### src/rtl/uart_mmio.sv
// uart_mmio: memory-mapped UART transmitter with TX FIFO, baud divider and low-water irq.
// Define UART_MMIO_PARITY_EN to build the CTRL parity bits and the PARITY state.
module uart_mmio #(
    parameter int ADDR_WIDTH = 5,
    parameter int DATA_WIDTH = 16,
    parameter int FIFO_DEPTH = 16,
    parameter int IRQ_THRESH = 2
) (
    input  logic                  clk,
    input  logic                  rst,
    input  logic                  cs,
    input  logic                  we,
    input  logic                  oe,
    input  logic [ADDR_WIDTH-1:0] address,
    input  logic [DATA_WIDTH-1:0] data_wr,
    output logic [DATA_WIDTH-1:0] data_rd,
    output logic                  tx,
    output logic                  irq
);
    localparam int AW = $clog2(FIFO_DEPTH);
`ifdef UART_MMIO_PARITY_EN
    localparam logic [DATA_WIDTH-1:0] CTRL_MASK = DATA_WIDTH'(9'h1ff);
`else
    localparam logic [DATA_WIDTH-1:0] CTRL_MASK = DATA_WIDTH'(9'h1f3);
`endif
    typedef enum logic [2:0] {
        IDLE,
        START,
        DATA,
`ifdef UART_MMIO_PARITY_EN
        PARITY,
`endif
        STOP
    } state_t;
    state_t state, state_n;
    logic [DATA_WIDTH-1:0] ctrl, clk_div, div_eff, cnt, status, rd_val;
    logic [15:0] mem [FIFO_DEPTH];
    logic [15:0] sh;
    logic [AW-1:0] wptr, rptr;
    logic [8:0] level;
    logic [4:0] bpw, nbits, bit_cnt;
    logic wr_q, rd_q, wr_prev, push, push_ok, pop, full, empty, ovf, busy, tick, last;
    logic soft_rst, tx_en, par;
    assign wr_q = !cs && !we && oe;
    assign rd_q = !cs && we && !oe;
    assign push = wr_q && !wr_prev && address == ADDR_WIDTH'(3);
    assign soft_rst = ctrl[0];
    assign tx_en = ctrl[1];
    assign bpw = ctrl[8:4];
    assign nbits = (bpw == 5'd0 || bpw > 5'd16) ? 5'd16 : bpw;
    assign full = level == 9'(FIFO_DEPTH);
    assign empty = level == '0;
    assign push_ok = push && !full;
    assign busy = state != IDLE;
    assign div_eff = clk_div == '0 ? DATA_WIDTH'(1) : clk_div;
    assign tick = busy && cnt >= div_eff - DATA_WIDTH'(1);
    assign last = bit_cnt == nbits - 5'd1;
    assign status = DATA_WIDTH'({ovf, busy, empty, full, level});
    assign rd_val = address == ADDR_WIDTH'(0) ? ctrl :
                    address == ADDR_WIDTH'(1) ? status :
                    address == ADDR_WIDTH'(2) ? clk_div : '0;
    assign irq = tx_en && (32'(level) <= IRQ_THRESH);
    assign tx = state == START ? 1'b0 :
                state == DATA ? sh[0] :
`ifdef UART_MMIO_PARITY_EN
                state == PARITY ? par :
`endif
                1'b1;

    always_ff @(posedge clk or posedge rst)
        if (rst) begin
            ctrl <= DATA_WIDTH'(16'h0081);
            clk_div <= DATA_WIDTH'(1);
            wr_prev <= 1'b0;
            data_rd <= '0;
        end else begin
            wr_prev <= wr_q;
            data_rd <= rd_q ? rd_val : '0;
            if (wr_q && address == ADDR_WIDTH'(0)) ctrl <= data_wr & CTRL_MASK;
            if (wr_q && address == ADDR_WIDTH'(2)) clk_div <= data_wr;
        end

    always_ff @(posedge clk)
        if (push_ok) mem[wptr] <= data_wr[15:0];

    // A push that finds the FIFO full wins over a same-cycle STATUS read clearing overflow.
    always_ff @(posedge clk or posedge rst)
        if (rst) begin
            wptr <= '0;
            rptr <= '0;
            level <= '0;
            ovf <= 1'b0;
        end else if (soft_rst) begin
            wptr <= '0;
            rptr <= '0;
            level <= '0;
            ovf <= 1'b0;
        end else begin
            if (push_ok) wptr <= wptr + AW'(1);
            if (pop) rptr <= rptr + AW'(1);
            level <= level + 9'(push_ok) - 9'(pop);
            ovf <= (push && full) ? 1'b1 : (rd_q && address == ADDR_WIDTH'(1)) ? 1'b0 : ovf;
        end

    always_ff @(posedge clk or posedge rst)
        if (rst) begin
            state <= IDLE;
            cnt <= '0;
            bit_cnt <= '0;
            sh <= '0;
            par <= 1'b0;
        end else begin
            state <= state_n;
            cnt <= (tick || !busy) ? '0 : cnt + DATA_WIDTH'(1);
            bit_cnt <= pop ? 5'd0 : (state == DATA && tick) ? bit_cnt + 5'd1 : bit_cnt;
            sh <= pop ? mem[rptr] : (state == DATA && tick) ? sh >> 1 : sh;
            par <= pop ? ctrl[3] : (state == DATA && tick) ? par ^ sh[0] : par;
        end

    always_comb begin
        state_n = state;
        pop = 1'b0;
        case (state)
            IDLE: if (tx_en && !empty) begin
                state_n = START;
                pop = 1'b1;
            end
            START: if (tick) state_n = DATA;
`ifdef UART_MMIO_PARITY_EN
            DATA: if (tick && last) state_n = ctrl[2] ? PARITY : STOP;
            PARITY: if (tick) state_n = STOP;
`else
            DATA: if (tick && last) state_n = STOP;
`endif
            STOP: if (tick) begin
                state_n = (tx_en && !empty) ? START : IDLE;
                pop = tx_en && !empty;
            end
            default: state_n = IDLE;
        endcase
        if (soft_rst) begin
            state_n = IDLE;
            pop = 1'b0;
        end
    end
endmodule

### config.mk
export PLATFORM = asap7
export DESIGN_NAME = uart_mmio
export DESIGN_NICKNAME = d
export VERILOG_FILES = /design/src/rtl/uart_mmio.sv
export SDC_FILE = /design/constraint.sdc
export NUM_CORES = 1
export LEC_CHECK = 0
export ABC_CLOCK_PERIOD_IN_PS = 1660
export BUFFER_PORTS_ARGS = -buffer_cell BUFx2_ASAP7_75t_R
export CAP_MARGIN = 20
export CORE_UTILIZATION = 58
export CORNER = WC
export CTS_CLUSTER_DIAMETER = 20
export DETAILED_ROUTE_END_ITERATION = 8
export HOLD_SLACK_MARGIN = 10.0
export PLACE_DENSITY = 0.89
export RECOVER_POWER = 100
export SLEW_MARGIN = 20
export SYNTH_ARGS = -nofsm -noshare
export SYNTH_HDL_FRONTEND = slang
export SYNTH_SLANG_ARGS = --single-unit
### constraint.sdc
# times in ps, capacitances in fF
create_clock -name clk -period 1660 [get_ports clk]
set_clock_uncertainty 5 [all_clocks]
set_input_delay 166 -clock clk [delete_from_list [all_inputs] [get_ports clk]]
set_output_delay 166 -clock clk [all_outputs]
set_load 5 [all_outputs]
---- Word-level counts from Yosys, hierarchy flattened ----
Memory sizes are Yosys's and may differ from the RTL's.
Cells that the tools add are included.
Widths: inputs -> output; s select.
word-level totals
  output and inout port bits .............. 18
  memories kept ........................... 1
  RAM bits ................................ 256
  word-level logic and storage cells ...... 106
  flip-flop bits (word level) ............. 98
  bits of input ports ..................... 26
cells by class
  equal/unequal tests ..................... 12
  mux-type cells .......................... 34
  reductions and logical operators ........ 36
  order comparisons ....................... 3
  $add $sub $neg .......................... 8
memories
  memory  words  bits a word  rd ports  clocked after Yosys merged registers in  write ports  line  RTL
  mem     16     16           1         0                                        1            37    logic [15:0] mem [FIFO_DEPTH];
operators with widths
  operator               count
  $mux 16                8
  $add 16x1->16 const B  1
  $ge 16x16->1           1
  $logic_and 1x1->1      16
  $logic_not 16->1       1
  $mux 4                 4
  $sub 16x1->16 const B  1
  $mux 3                 5
  $mux 5                 3
  $pmux 3 s4             1
  $mux 1                 11
  $eq 5x2->1 const B     2
  $logic_not 5->1        2
  $add 9x1->9            1
  $eq 9x5->1 const B     1
  $le 9x2->1 const B     1
  $logic_not 9->1        1
  $mux 9                 1
  $ne 3x3->1 const B     3
  $sub 9x1->9            1
  $add 4x1->4 const B    2
  $logic_not 1->1        7
  $eq 3x2->1 const B     2
  $reduce_bool 2->1      3
  12 further kinds       14

---- Longest topological paths before layout ----
Gate-level depths: netlist (run 1).
  word-level depth ........................ 10
  gate-level depth with buffers ........... 22
  depth with buffers taken out ............ 18

---- Least setup slack after synthesis (run 1) ----
Ideal clock, no wire load.
  path kind ............................... flip-flop to flip-flop
  from .................................... register clk_div[3]
  to ...................................... register level[8]
  arrival time ............................ 971.1 ps
  period minus slack after synthesis ...... 1010.0 ps
  cell stages (with the launch flop) ...... 21
  slack ................................... 650.0 ps
  buffers on the path ..................... 2
  cell sequence ........................... DFFASRHQNx1 > AND5x2 > AND4x1 > BUFx6f > NAND2x2 > OR4x1 > OA211x2 > AO211x2 > AO221x1 > BUFx6f > NAND2x2 > XNOR2x2 > NOR2x1 > FAx1 > OA21x2 > AO21x1 > OR4x1 > OR3x1 > OAI21x1 > XNOR2x2 > AND2x2
between the ends
  word-level cells in the longest chain between the ends .. 10
RTL lines
  item                      line  RTL
  start: declaration        36    logic [DATA_WIDTH-1:0] ctrl, clk_div, div_eff, cnt, status, rd_val;
  start signal: assignment  80    if (wr_q && address == ADDR_WIDTH'(2)) clk_div <= data_wr;
  $logic_not 16->1          55    assign div_eff = clk_div == '0 ? DATA_WIDTH'(1) : clk_div;
  $mux 16 *                 55
  $sub 16x1->16 *           56    assign tick = busy && cnt >= div_eff - DATA_WIDTH'(1);
  $ge 16x16->1 *            56
  $logic_and 1x1->1 *       56
  $mux 1 *                  135   STOP: if (tick) begin
  $pmux 1 s2 *              123   case (state)
  $mux 1 *                  141   if (soft_rst) begin
  $sub 9x1->9 *             101   level <= level + 9'(push_ok) - 9'(pop);
  $mux 9 *                  93    end else if (soft_rst) begin
  end signal: assignment    101
  end: declaration          40    logic [8:0] level;
Every way passes the cells marked *; elsewhere a longest branch is shown, timed or not.
A chain may end at the register's enable or synchronous reset.

---- Worst setup path after layout (run 1) ----
  from .................................... register clk_div[0]
  to ...................................... register level[8]
Same word-level chain as after synthesis.

==> results.md, run 1 <==
* Die width at 23.3 um
* RSZ-0062 raised after global routing: no
* GR Util All Layers at 11.5%
* Final WL at 5200 um
* Wl on M2 at 1780 um
* Initial Util at 58.7%
* Fin. max-slew vios at 58
* Core box area at 447 sq um
* Die height at 23.3 um
* Period utilization at 81.0%
* Post-CTS setup buffer count at 0
* Pre-antenna DRT Iters at 4
* DP Area at 263 sq um
* Syn. warnings at 1
* Design Area, Final at 275 sq um
* Leak pwr at 3790 nW
* Setup_tns at 0 ps
* M4 routed WL at 682 um
* Longest Clk Path Bufs at 3
* Via/cell ratio at 7.93
* CTS Root Cell: BUFx4
* Number of global-route vias before repair at 16,100
* Ys async rst share at 27.5%
* CTS sink cnt at 353
* Max-Cap Viols at 1
* FF+latch count, synth at 353
* Synthesis-to-layout area growth at 4.84%
* R2R Setup Slk at 316 ps
* Syn avg cell area at 0.130 sq um
* Net count, final at 2,096
* # diodes at 0
* GRT Residual Overflow at 0
* Setup crit start kind: flop
* Vias post-DR at 17,900
* DP HPWL at 3330 um
* Iter 0 DRT Violations at 497
* Post-Syn Area at 262 sq um
* Sequential area share after synthesis at 42.5%
* Power Density at 1350 nW/um^2
* Global-route wire length before repair at 8150 um
* Final hold vios at 0
* Commonest cells after routing, fill and taps aside: 286 x NAND2x1, 256 x DFFHQNx1, 243 x OA21x2
* Largest net degree at the start of global routing at 73
* Std cell rows at 78
* Max rail drop VDD at 0.688 mV
* Status: finished with violations
* Cts hold-fix bufs at 0
* Most used DFF post-synth: DFFHQNx1
* CTS Buf Count at 43
* Final min period at 1344 ps
* Commonest non-fill, non-tap cell in the layout: NAND2x1
* Critical path class: flop to flop
* # IOs at 44
* PostCTS Resize Cnt at 0
* Max Fanout on Critical Path at 23
* Post-route DRC at 0
* Routability cong. at 0.599
* FMAX at 744 MHz
* Wire length per cell at 2.30 um
* H-tree depth at 2
* Post-route ant nets at 0
* Worst skew pair latency at 153 ps
* Mapped Cells at 2,022
* Netlist cell types at 45
* Critical path data required time at 1767 ps
* M3 WL at 2610 um
* Fillers at 2,073
* Setup-failing EPs final at 0
* Share of layout cells above drive strength 1 at 33.6%
* Violated checks: max-capacitance violations, max-slew violations
* Clock-pin slew on the worst setup and hold paths at 24 ps
* Crit path DAT at 1452 ps
* TritonCTS clock tree: done
* Slew headroom at -133%
* Port Buffers at 43
* Worst Max-Slew Pin Slew at 745 ps
* Worst hold path type: input pin to flop
* Crit end category: flop
* Die footprint at 542 sq um
==> through the flow <==
stage	hold WS (ps)	worst slack, ps	instances	util (%)	total power, mW
final	60.6	316	2255	61.6	0.372
after global routing	49.6	295	2255	61.6	0.380
after CTS	53.5	429	2241	61.3	0.372
after detailed placement	76.3	444	2166	58.9	0.211
after global placement	75.5	472	2166	58.9	0.210
after floorplan	72.6	650	2118	-	0.208
==> Yosys cell counts (4+ instances only) <==
cell | n | area, sq um
OA21x2 | 243 | 24.8
AOI21x1 | 9 | 1.05
OAI22x1 | 6 | 0.875
AND3x1 | 50 | 4.37
OA211x2 | 104 | 12.1
XOR2x2 | 8 | 1.28
DFFASRHQNx1 | 97 | 36.8
NOR2x1 | 85 | 7.44
OR2x2 | 52 | 4.55
OR4x1 | 12 | 1.22
AND5x1 | 5 | 0.583
OA22x2 | 9 | 1.31
DFFHQNx1 | 256 | 74.6
BUFx3 | 7 | 0.612
OR3x1 | 71 | 6.21
NAND2x1 | 284 | 24.8
BUFx6f | 6 | 0.875
AND2x2 | 100 | 8.75
AND4x1 | 13 | 1.33
AO21x1 | 199 | 17.4
NAND3x1 | 5 | 0.802
XNOR2x2 | 24 | 3.85
INVx1 | 158 | 6.91
BUFx2 | 157 | 11.4
AO32x1 | 4 | 0.467
OAI21x1 | 31 | 3.62
==> flip-flops by register name, indices dropped and copies added, names as in the netlist <==
signal	count
mem	256
clk_div	16
cnt	16
data_rd	16
sh	16
level	9
ctrl	7
bit_cnt	5
rptr	4
wptr	4
state	2
ovf	1
wr_prev	1
==> cell type report <==
cell class | count | area [sq um] | share of cell area (%)
clock buffer | 73 | 10.9 | 3.98
clock inverter | 2 | 0.146 | 0.0530
inverter | 158 | 6.97 | 2.53
multi-input combinational | 1339 | 131 | 47.5
sequential | 353 | 111 | 40.5
tap | 156 | 4.55 | 1.65
tie | 97 | 4.24 | 1.54
timing repair buffer | 77 | 6.15 | 2.24
==> critical path, stage by stage, from the launching register on <==
cell and delay, ps:
DFFASRHQNx1 135, AND5x1 118, AND4x1 120, NAND2x2 45, OR4x1 63, OA211x2 56
AO211x2 40, AO221x1 82, NAND2x1 162, XNOR2x2 102, NOR2x1 23, FAx1 44
OA21x2 52, AO21x1 43, OR4x1 68, OR3x1 54, OAI21x1 17, XNOR2x2 37
AND2x2 28
==> logic make-up after synthesis <==
group / Yosys count / share of synthesized area [%]
flip-flops: 353 / 42.5
AO/OA/AOI/OAI: 619 / 24.4
AND/OR/NAND/NOR: 686 / 23.4
buffers and inverters: 329 / 7.61
other: 1 / 0.0167
adder cells (fa/ha/maj): 2 / 0.128
XOR/XNOR: 32 / 1.96
==> final timing paths <==
check                                            to  cells after the start              startpoint
max in group asynchronous       ctrl[7]$_DFFE_PP1P_                      3                     rst
min in group asynchronous         cnt[10]$_DFF_PP0_                      2                     rst
worst max register to register   level[8]$_DFF_PP0_                     18  clk_div[0]$_DFFE_PP1P_
worst max-delay path             level[8]$_DFF_PP0_                     18  clk_div[0]$_DFFE_PP1P_
worst min register to register   sh[13]$_DFFE_PP0P_                      1      sh[13]$_DFFE_PP0P_
worst min-delay path              wr_prev$_DFF_PP0_                      3                      cs
==> report_power, final <==
part           switching, mW  internal, mW
logic                 0.0101       0.00789
registers            0.00303         0.181
clock network         0.0696        0.0964
==> metal layers <==
metal / GRT usage, % / up-vias / share of wire [%]
M3: 24.0 / 1318 / 50
M5: 2.34 / 0 / 2.3
M2: 27.3 / 9703 / 34
M6: 0 / 0 / 0
M7: 0 / - / 0
M4: 2.49 / 124 / 13
M1: - / 6729 / -
Note: power is estimated with default switching activity, not from simulation.
==> run 2, diff against run 1 <==
--- a/config.mk
+++ b/config.mk
@@ -5,15 +5,15 @@
 export SDC_FILE = /design/constraint.sdc
 export NUM_CORES = 1
 export LEC_CHECK = 0
-export ABC_CLOCK_PERIOD_IN_PS = 1660
+export ABC_CLOCK_PERIOD_IN_PS = 1170
 export BUFFER_PORTS_ARGS = -buffer_cell BUFx2_ASAP7_75t_R
 export CAP_MARGIN = 20
-export CORE_UTILIZATION = 58
+export CORE_UTILIZATION = 57
 export CORNER = WC
 export CTS_CLUSTER_DIAMETER = 20
 export DETAILED_ROUTE_END_ITERATION = 8
 export HOLD_SLACK_MARGIN = 10.0
-export PLACE_DENSITY = 0.89
+export PLACE_DENSITY = 0.91
 export RECOVER_POWER = 100
 export SLEW_MARGIN = 20
 export SYNTH_ARGS = -nofsm -noshare
==> constraint.sdc (replaced) <==
# times in ps, capacitances in fF
create_clock -name clk -period 1170 [get_ports clk]
set_clock_uncertainty 5 [all_clocks]
set_input_delay 117 -clock clk [delete_from_list [all_inputs] [get_ports clk]]
set_output_delay 117 -clock clk [all_outputs]
set_load 5 [all_outputs]
==> results.md, run 2 (synthesis gave the netlist of run 1 again) <==
* Longest Clk Path Bufs at 3 (unchanged)
* Post-route ant nets at 0 (unchanged)
* Die footprint at 550 sq um (+1.6%)
* Leak pwr at 3780 nW (-0.44%)
* Tot Pwr at 0.489 mW (+32%)
* Fin. max-slew vios at 57 (-1.7%)
* Setup crit start kind: flop
* RSZ-0062 raised after global routing: no
* Vias post-DR at 17,800 (-0.26%)
* Number of global-route vias before repair at 16,100 (+0.51%)
* Core box area at 456 sq um (+2.1%)
* Max Fanout on Critical Path at 10 (-57%)
* Cts hold-fix bufs at 0 (unchanged)
* Routability cong. at 0.583 (-2.7%)
* Max rail drop VDD at 1.34 mV (+95%)
* Iter 0 DRT Violations at 500 (+0.60%)
* Fillers at 2,078 (+0.24%)
* Max reg flops at 256 (unchanged)
* CTS Root Cell: BUFx8
* Setup-failing EPs final at 0 (unchanged)
* Synthesis-to-layout area growth at 4.05%
* Wire length per cell at 2.34 um (+1.5%)
* Worst skew pair latency at 131 ps (-22 ps)
* Crit end category: flop
* Share of layout cells above drive strength 1 at 32.8% (-0.87 points)
* Post-route DRC at 0 (unchanged)
* Violated checks: max-capacitance violations, max-slew violations
* Max-Cap Viols at 1 (unchanged)
* Port Buffers at 43 (unchanged)
* Setup_tns at 0 ps (unchanged)
* Period utilization at 95.9% (+15 points)
* Final WL at 5210 um (+0.27%)
* TritonCTS clock tree: done
* Std cell rows at 79 (+1.3%)
* Initial Util at 57.5% (-1.2 points)
* Critical path class: flop to flop
* Hold path cells at 3 (unchanged)
* CTS Buf Count at 20 (-53%)
* Crit path DAT at 1216 ps (-235 ps)
* Pre-antenna DRT Iters at 4 (unchanged)
* Critical path data required time at 1264 ps (-503 ps)
* Die width at 23.5 um (+0.80%)
* Commonest non-fill, non-tap cell in the layout: NAND2x1
* CTS sink cnt at 353 (unchanged)
* Worst Max-Slew Pin Slew at 708 ps (-37.0 ps)
* H-tree depth at 1 (-1)
* Commonest cells after routing, fill and taps aside: 285 x NAND2x1, 256 x DFFHQNx1, 243 x OA21x2
* Via/cell ratio at 8.00 (+0.99%)
* FMAX at 891 MHz (+20%)
* Status: finished with violations
* Final min period at 1122 ps (-222 ps)
* Most flop-heavy register: mem
* Largest net degree at the start of global routing at 79 (+8.2%)
* Cells on worst reg2reg path at 18 (unchanged)
* # diodes at 0 (unchanged)
* DP HPWL at 3370 um (+1.2%)
* Clock-pin slew on the worst setup and hold paths at 24 ps (about the same)
* Power Density at 1790 nW/um^2 (+33%)
* GR Util All Layers at 11.1% (-0.44 points)
* Worst hold path type: input pin to flop
* Global-route wire length before repair at 8140 um (-0.11%)
* GRT Residual Overflow at 0 (unchanged)
* Post-CTS setup buffer count at 0 (unchanged)
* Die height at 23.5 um (+0.80%)
* Net count, final at 2,083 (-0.62%)
* # IOs at 44 (unchanged)
* Final hold vios at 0 (unchanged)
* Slew headroom at -121% (+12 points)
* PostCTS Resize Cnt at 0 (unchanged)
-- run 2: layout make-up --
type | instances | area [sq um] | share of cell area (%)
multi-input cells | 1339 | 131 | 48.0
flip-flops and latches | 353 | 111 | 40.8
clock buffers | 28 | 7.17 | 2.63
inverters | 158 | 6.97 | 2.55
repair buffers | 87 | 6.88 | 2.52
well taps | 158 | 4.61 | 1.69
tie cells | 97 | 4.24 | 1.55
clock inverters | 7 | 0.816 | 0.299
-- run 2: worst paths after layout --
kind / start / end / slack, ps
worst max-delay path: clk_div[3]$_DFFE_PP0P_ / level[8]$_DFF_PP0_ / 48
worst min-delay path: cs / wr_prev$_DFF_PP0_ / 37
worst max register to register: clk_div[3]$_DFFE_PP0P_ / level[8]$_DFF_PP0_ / 48
worst min register to register: sh[10]$_DFFE_PP0P_ / sh[10]$_DFFE_PP0P_ / 76
max in group asynchronous: rst / ctrl[0]$_DFFE_PP1P_ / 543
min in group asynchronous: rst / cnt[14]$_DFF_PP0_ / 180
-- run 2: worst max-delay path, stage by stage (launching register included) --
cell,delay (ps)
DFFASRHQNx1,118
AND5x2,92
AND4x1,114
NAND2x2,44
OR4x1,64
OA211x2,55
AO211x2,40
AO221x1,85
NAND2x2,39
XNOR2x2,64
NOR2x1,22
FAx1,45
OA21x2,53
AO21x1,43
OR4x1,66
OR3x1,53
OAI21x1,16
XNOR2x2,37
AND2x2,28
-- run 2: metrics by stage --
stage	cell area [sq um]	cells	util, %	worst slack, ps	hold WS, ps
3_5_place_dp	264	2180	57.9	61.7	76.6
4_1_cts	272	2215	59.6	57.0	28.1
5_1_grt	273	2227	59.9	23.2	36.1
3_3_place_gp	264	2180	57.9	90.3	75.6
2_1_floorplan	267	2118	-	160	72.6
6_report	273	2227	59.9	47.7	37.2
-- run 2: where the power goes --
part	internal [mW]	switching [mW]
Sequential	0.257	0.00340
Combinational	0.0116	0.0153
Clock	0.103	0.0956
-- run 2: metal layers --
metal	vias up	wire length, um	track usage (%)
M2	9720	1760	26.2
M6	4	0	0
M5	4	110	1.59
M4	99	707	2.34
M1	6686	-	-
M3	1314	2630	23.6
M7	-	5	0.0403
==> run 3, diff against run 2 <==
--- a/config.mk
+++ b/config.mk
@@ -10,6 +10,7 @@
 export CAP_MARGIN = 20
 export CORE_UTILIZATION = 57
 export CORNER = WC
+export CTS_BUF_LIST = BUFx16f_ASAP7_75t_R
 export CTS_CLUSTER_DIAMETER = 20
 export DETAILED_ROUTE_END_ITERATION = 8
 export HOLD_SLACK_MARGIN = 10.0
==> results.md, run 3 (synthesis gave the netlist of run 1 again) <==
* Iter 0 DRT Violations at 528 (+5.6%)
* R2r endpoint: level[8]$_DFF_PP0_
* Power Density at 1790 nW/um^2 (-0.28%)
* Critical Path Max Stage Delay at 118 ps (about the same)
* Net count, final at 2,083 (unchanged)
* Setup crit start kind: flop
* Largest net degree at the start of global routing at 79 (unchanged)
* Longest Clk Path Bufs at 3 (unchanged)
* Final hold vios at 0 (unchanged)
* Global-route wire length before repair at 8130 um (-0.20%)
* Crit end category: flop
* Synthesis-to-layout area growth at 4.02% (about the same)
* DR top layer: M7
* Cts hold-fix bufs at 0 (unchanged)
* Post-route DRC at 0 (unchanged)
* Via/cell ratio at 8.00 (-0.12%)
* Final min period at 1121 ps (-0.889 ps)
* GR Util All Layers at 11.0% (-0.025 points)
* Crit path cell chain: AND5x2 > AND4x1 > NAND2x2 > OR4x1 > OA211x2 > AO211x2 > AO221x1 > NAND2x2 > XNOR2x2 > NOR2x1 > FAx1 > OA21x2 > AO21x1 > OR4x1 > OR3x1 > OAI21x1 > XNOR2x2 > AND2x2
* Wl on M2 at 1770 um (+0.80%)
* Die height at 23.5 um (unchanged)
* CTS Root Cell: BUFx16f
* Share of layout cells above drive strength 1 at 32.6% (-0.19 points)
* CTS sink cnt at 353 (unchanged)
* Post-CTS setup buffer count at 0 (unchanged)
* Max rail drop VDD at 1.32 mV (-2.1%)
* FMAX at 892 MHz (about the same)
* Placed insts at 2,180 (unchanged)
* M4 routed WL at 691 um (-2.3%)
* R2R Setup Slk at 49 ps (about the same)
* Fin. max-slew vios at 57 (unchanged)
* Cells on worst reg2reg path at 18 (unchanged)
* Die footprint at 550 sq um (unchanged)
* DP HPWL at 3370 um (unchanged)
* H-tree depth at 1 (unchanged)
* # IOs at 44 (unchanged)
* Routability cong. at 0.583 (unchanged)
* Max-Cap Viols at 1 (unchanged)
* Top Family by Delay on Critical Path: simple AND/OR/NAND/NOR gates
* Port Buffers at 43 (unchanged)
* Critical path data required time at 1236 ps (-27 ps)
* Worst skew pair latency at 104 ps (-27 ps)
* Wire length per cell at 2.34 um (-0.19%)
* Fillers at 2,085 (+0.34%)
* Std cell rows at 79 (unchanged)
* Clock-pin slew on the worst setup and hold paths at 23 ps (about the same)
* Most flop-heavy register: mem
* Pre-antenna DRT Iters at 4 (unchanged)
* Hold path cells at 3 (unchanged)
* M3 WL at 2610 um (-0.68%)
* TritonCTS clock tree: done
* Final Non-Filler Cells at 2,227 (unchanged)
* RSZ-0062 raised after global routing: no
* Die width at 23.5 um (unchanged)
* Initial Util at 57.5% (unchanged)
* Status: finished with violations
* Hold wc startpoint: cs
* Sequential cell area at 111 sq um (unchanged)
* CP Buf/Inv Count at 0 (unchanged)
* Worst Max-Slew Pin Slew at 708 ps (-0.194 ps)
* Max reg flops at 256 (unchanged)
* Post-route ant nets at 0 (unchanged)
* Worst hold path type: input pin to flop
* Worst R2R Start: clk_div[3]$_DFFE_PP0P_
* PostCTS Resize Cnt at 0 (unchanged)
* # diodes at 0 (unchanged)
* CTS Buf Count at 20 (unchanged)
* Commonest non-fill, non-tap cell in the layout: NAND2x1
* Critical path's slowest cell: DFFASRHQNx1
* Setup-failing EPs final at 0 (unchanged)
* Period utilization at 95.8% (about the same)
* Slew headroom at -121% (about the same)
* Hold EP: wr_prev$_DFF_PP0_
* Core box area at 456 sq um (unchanged)
* Crit path DAT at 1188 ps (-28 ps)
* GRT Residual Overflow at 0 (unchanged)
* Number of global-route vias before repair at 16,100 (-0.062%)
* Max Fanout on Critical Path at 10 (unchanged)
* Violated checks: max-capacitance violations, max-slew violations
* Vias post-DR at 17,800 (-0.12%)
* Commonest cells after routing, fill and taps aside: 285 x NAND2x1, 256 x DFFHQNx1, 243 x OA21x2
* Multi-input gate area in the final layout at 131 sq um (unchanged)
* Final WL at 5200 um (-0.19%)
* Critical path class: flop to flop
* Setup_tns at 0 ps (unchanged)
* Leak pwr at 3780 nW (about the same)
==> run 3: cell types whose count changed in the layout (fill, tap and decap cells not counted), sizes merged <==
cell and change:
BUF -7, INV +7
==> run 3: report_power, final <==
part	total (mW)	leakage (nW)	switching, mW	internal (mW)
Sequential	0.261	1040	0.00339	0.257
Clock	0.197	162	0.0964	0.100
Combinational	0.0294	2570	0.0153	0.0116
Total	0.487	3780	0.115	0.368
==> run 3: worst max path at each step <==
stage                           startpoint                 end  slack (ps)  cells past startpoint
floorplan           clk_div[3]$_DFFE_PP0P_  level[8]$_DFF_PP0_         160                     20
global placement    clk_div[3]$_DFFE_PP0P_  level[8]$_DFF_PP0_          90                     18
detailed placement  clk_div[3]$_DFFE_PP0P_  level[8]$_DFF_PP0_          62                     18
CTS                 clk_div[3]$_DFFE_PP0P_  level[8]$_DFF_PP0_          58                     18
global route        clk_div[3]$_DFFE_PP0P_  level[8]$_DFF_PP0_          24                     18
finish              clk_div[3]$_DFFE_PP0P_  level[8]$_DFF_PP0_          49                     18
==> run 3: tightest hold or removal path, cell delays in order <==
cell and delay (ps):
BUFx2 21, OR3x1 37, INVx1 18
==> run 3: final cells by class <==
type | instances | area share (%)
multi-input cells | 1339 | 48.0
tie cells | 97 | 1.55
well taps | 158 | 1.69
repair buffers | 87 | 2.52
flip-flops and latches | 353 | 40.8
inverters | 158 | 2.55
clock inverters | 14 | 0.427
clock buffers | 21 | 2.47
==> run 3: stage by stage <==
step	area, sq um	util [%]	power [mW]	worst slack [ps]	hold slack [ps]
2_1_floorplan	267	-	0.294	160	72.6
3_3_place_gp	264	57.9	0.297	90.3	75.6
3_5_place_dp	264	57.9	0.298	61.7	76.6
4_1_cts	272	59.6	0.488	57.9	56.1
5_1_grt	273	59.9	0.497	24.3	66.4
6_report	273	59.9	0.487	48.6	65.7
==> run 3: metal layers <==
metal	vias up	track usage (%)
M7	-	0.131
M6	4	0
M3	1285	23.4
M4	101	2.37
M5	3	1.67
M2	9727	26.1
M1	6686	-
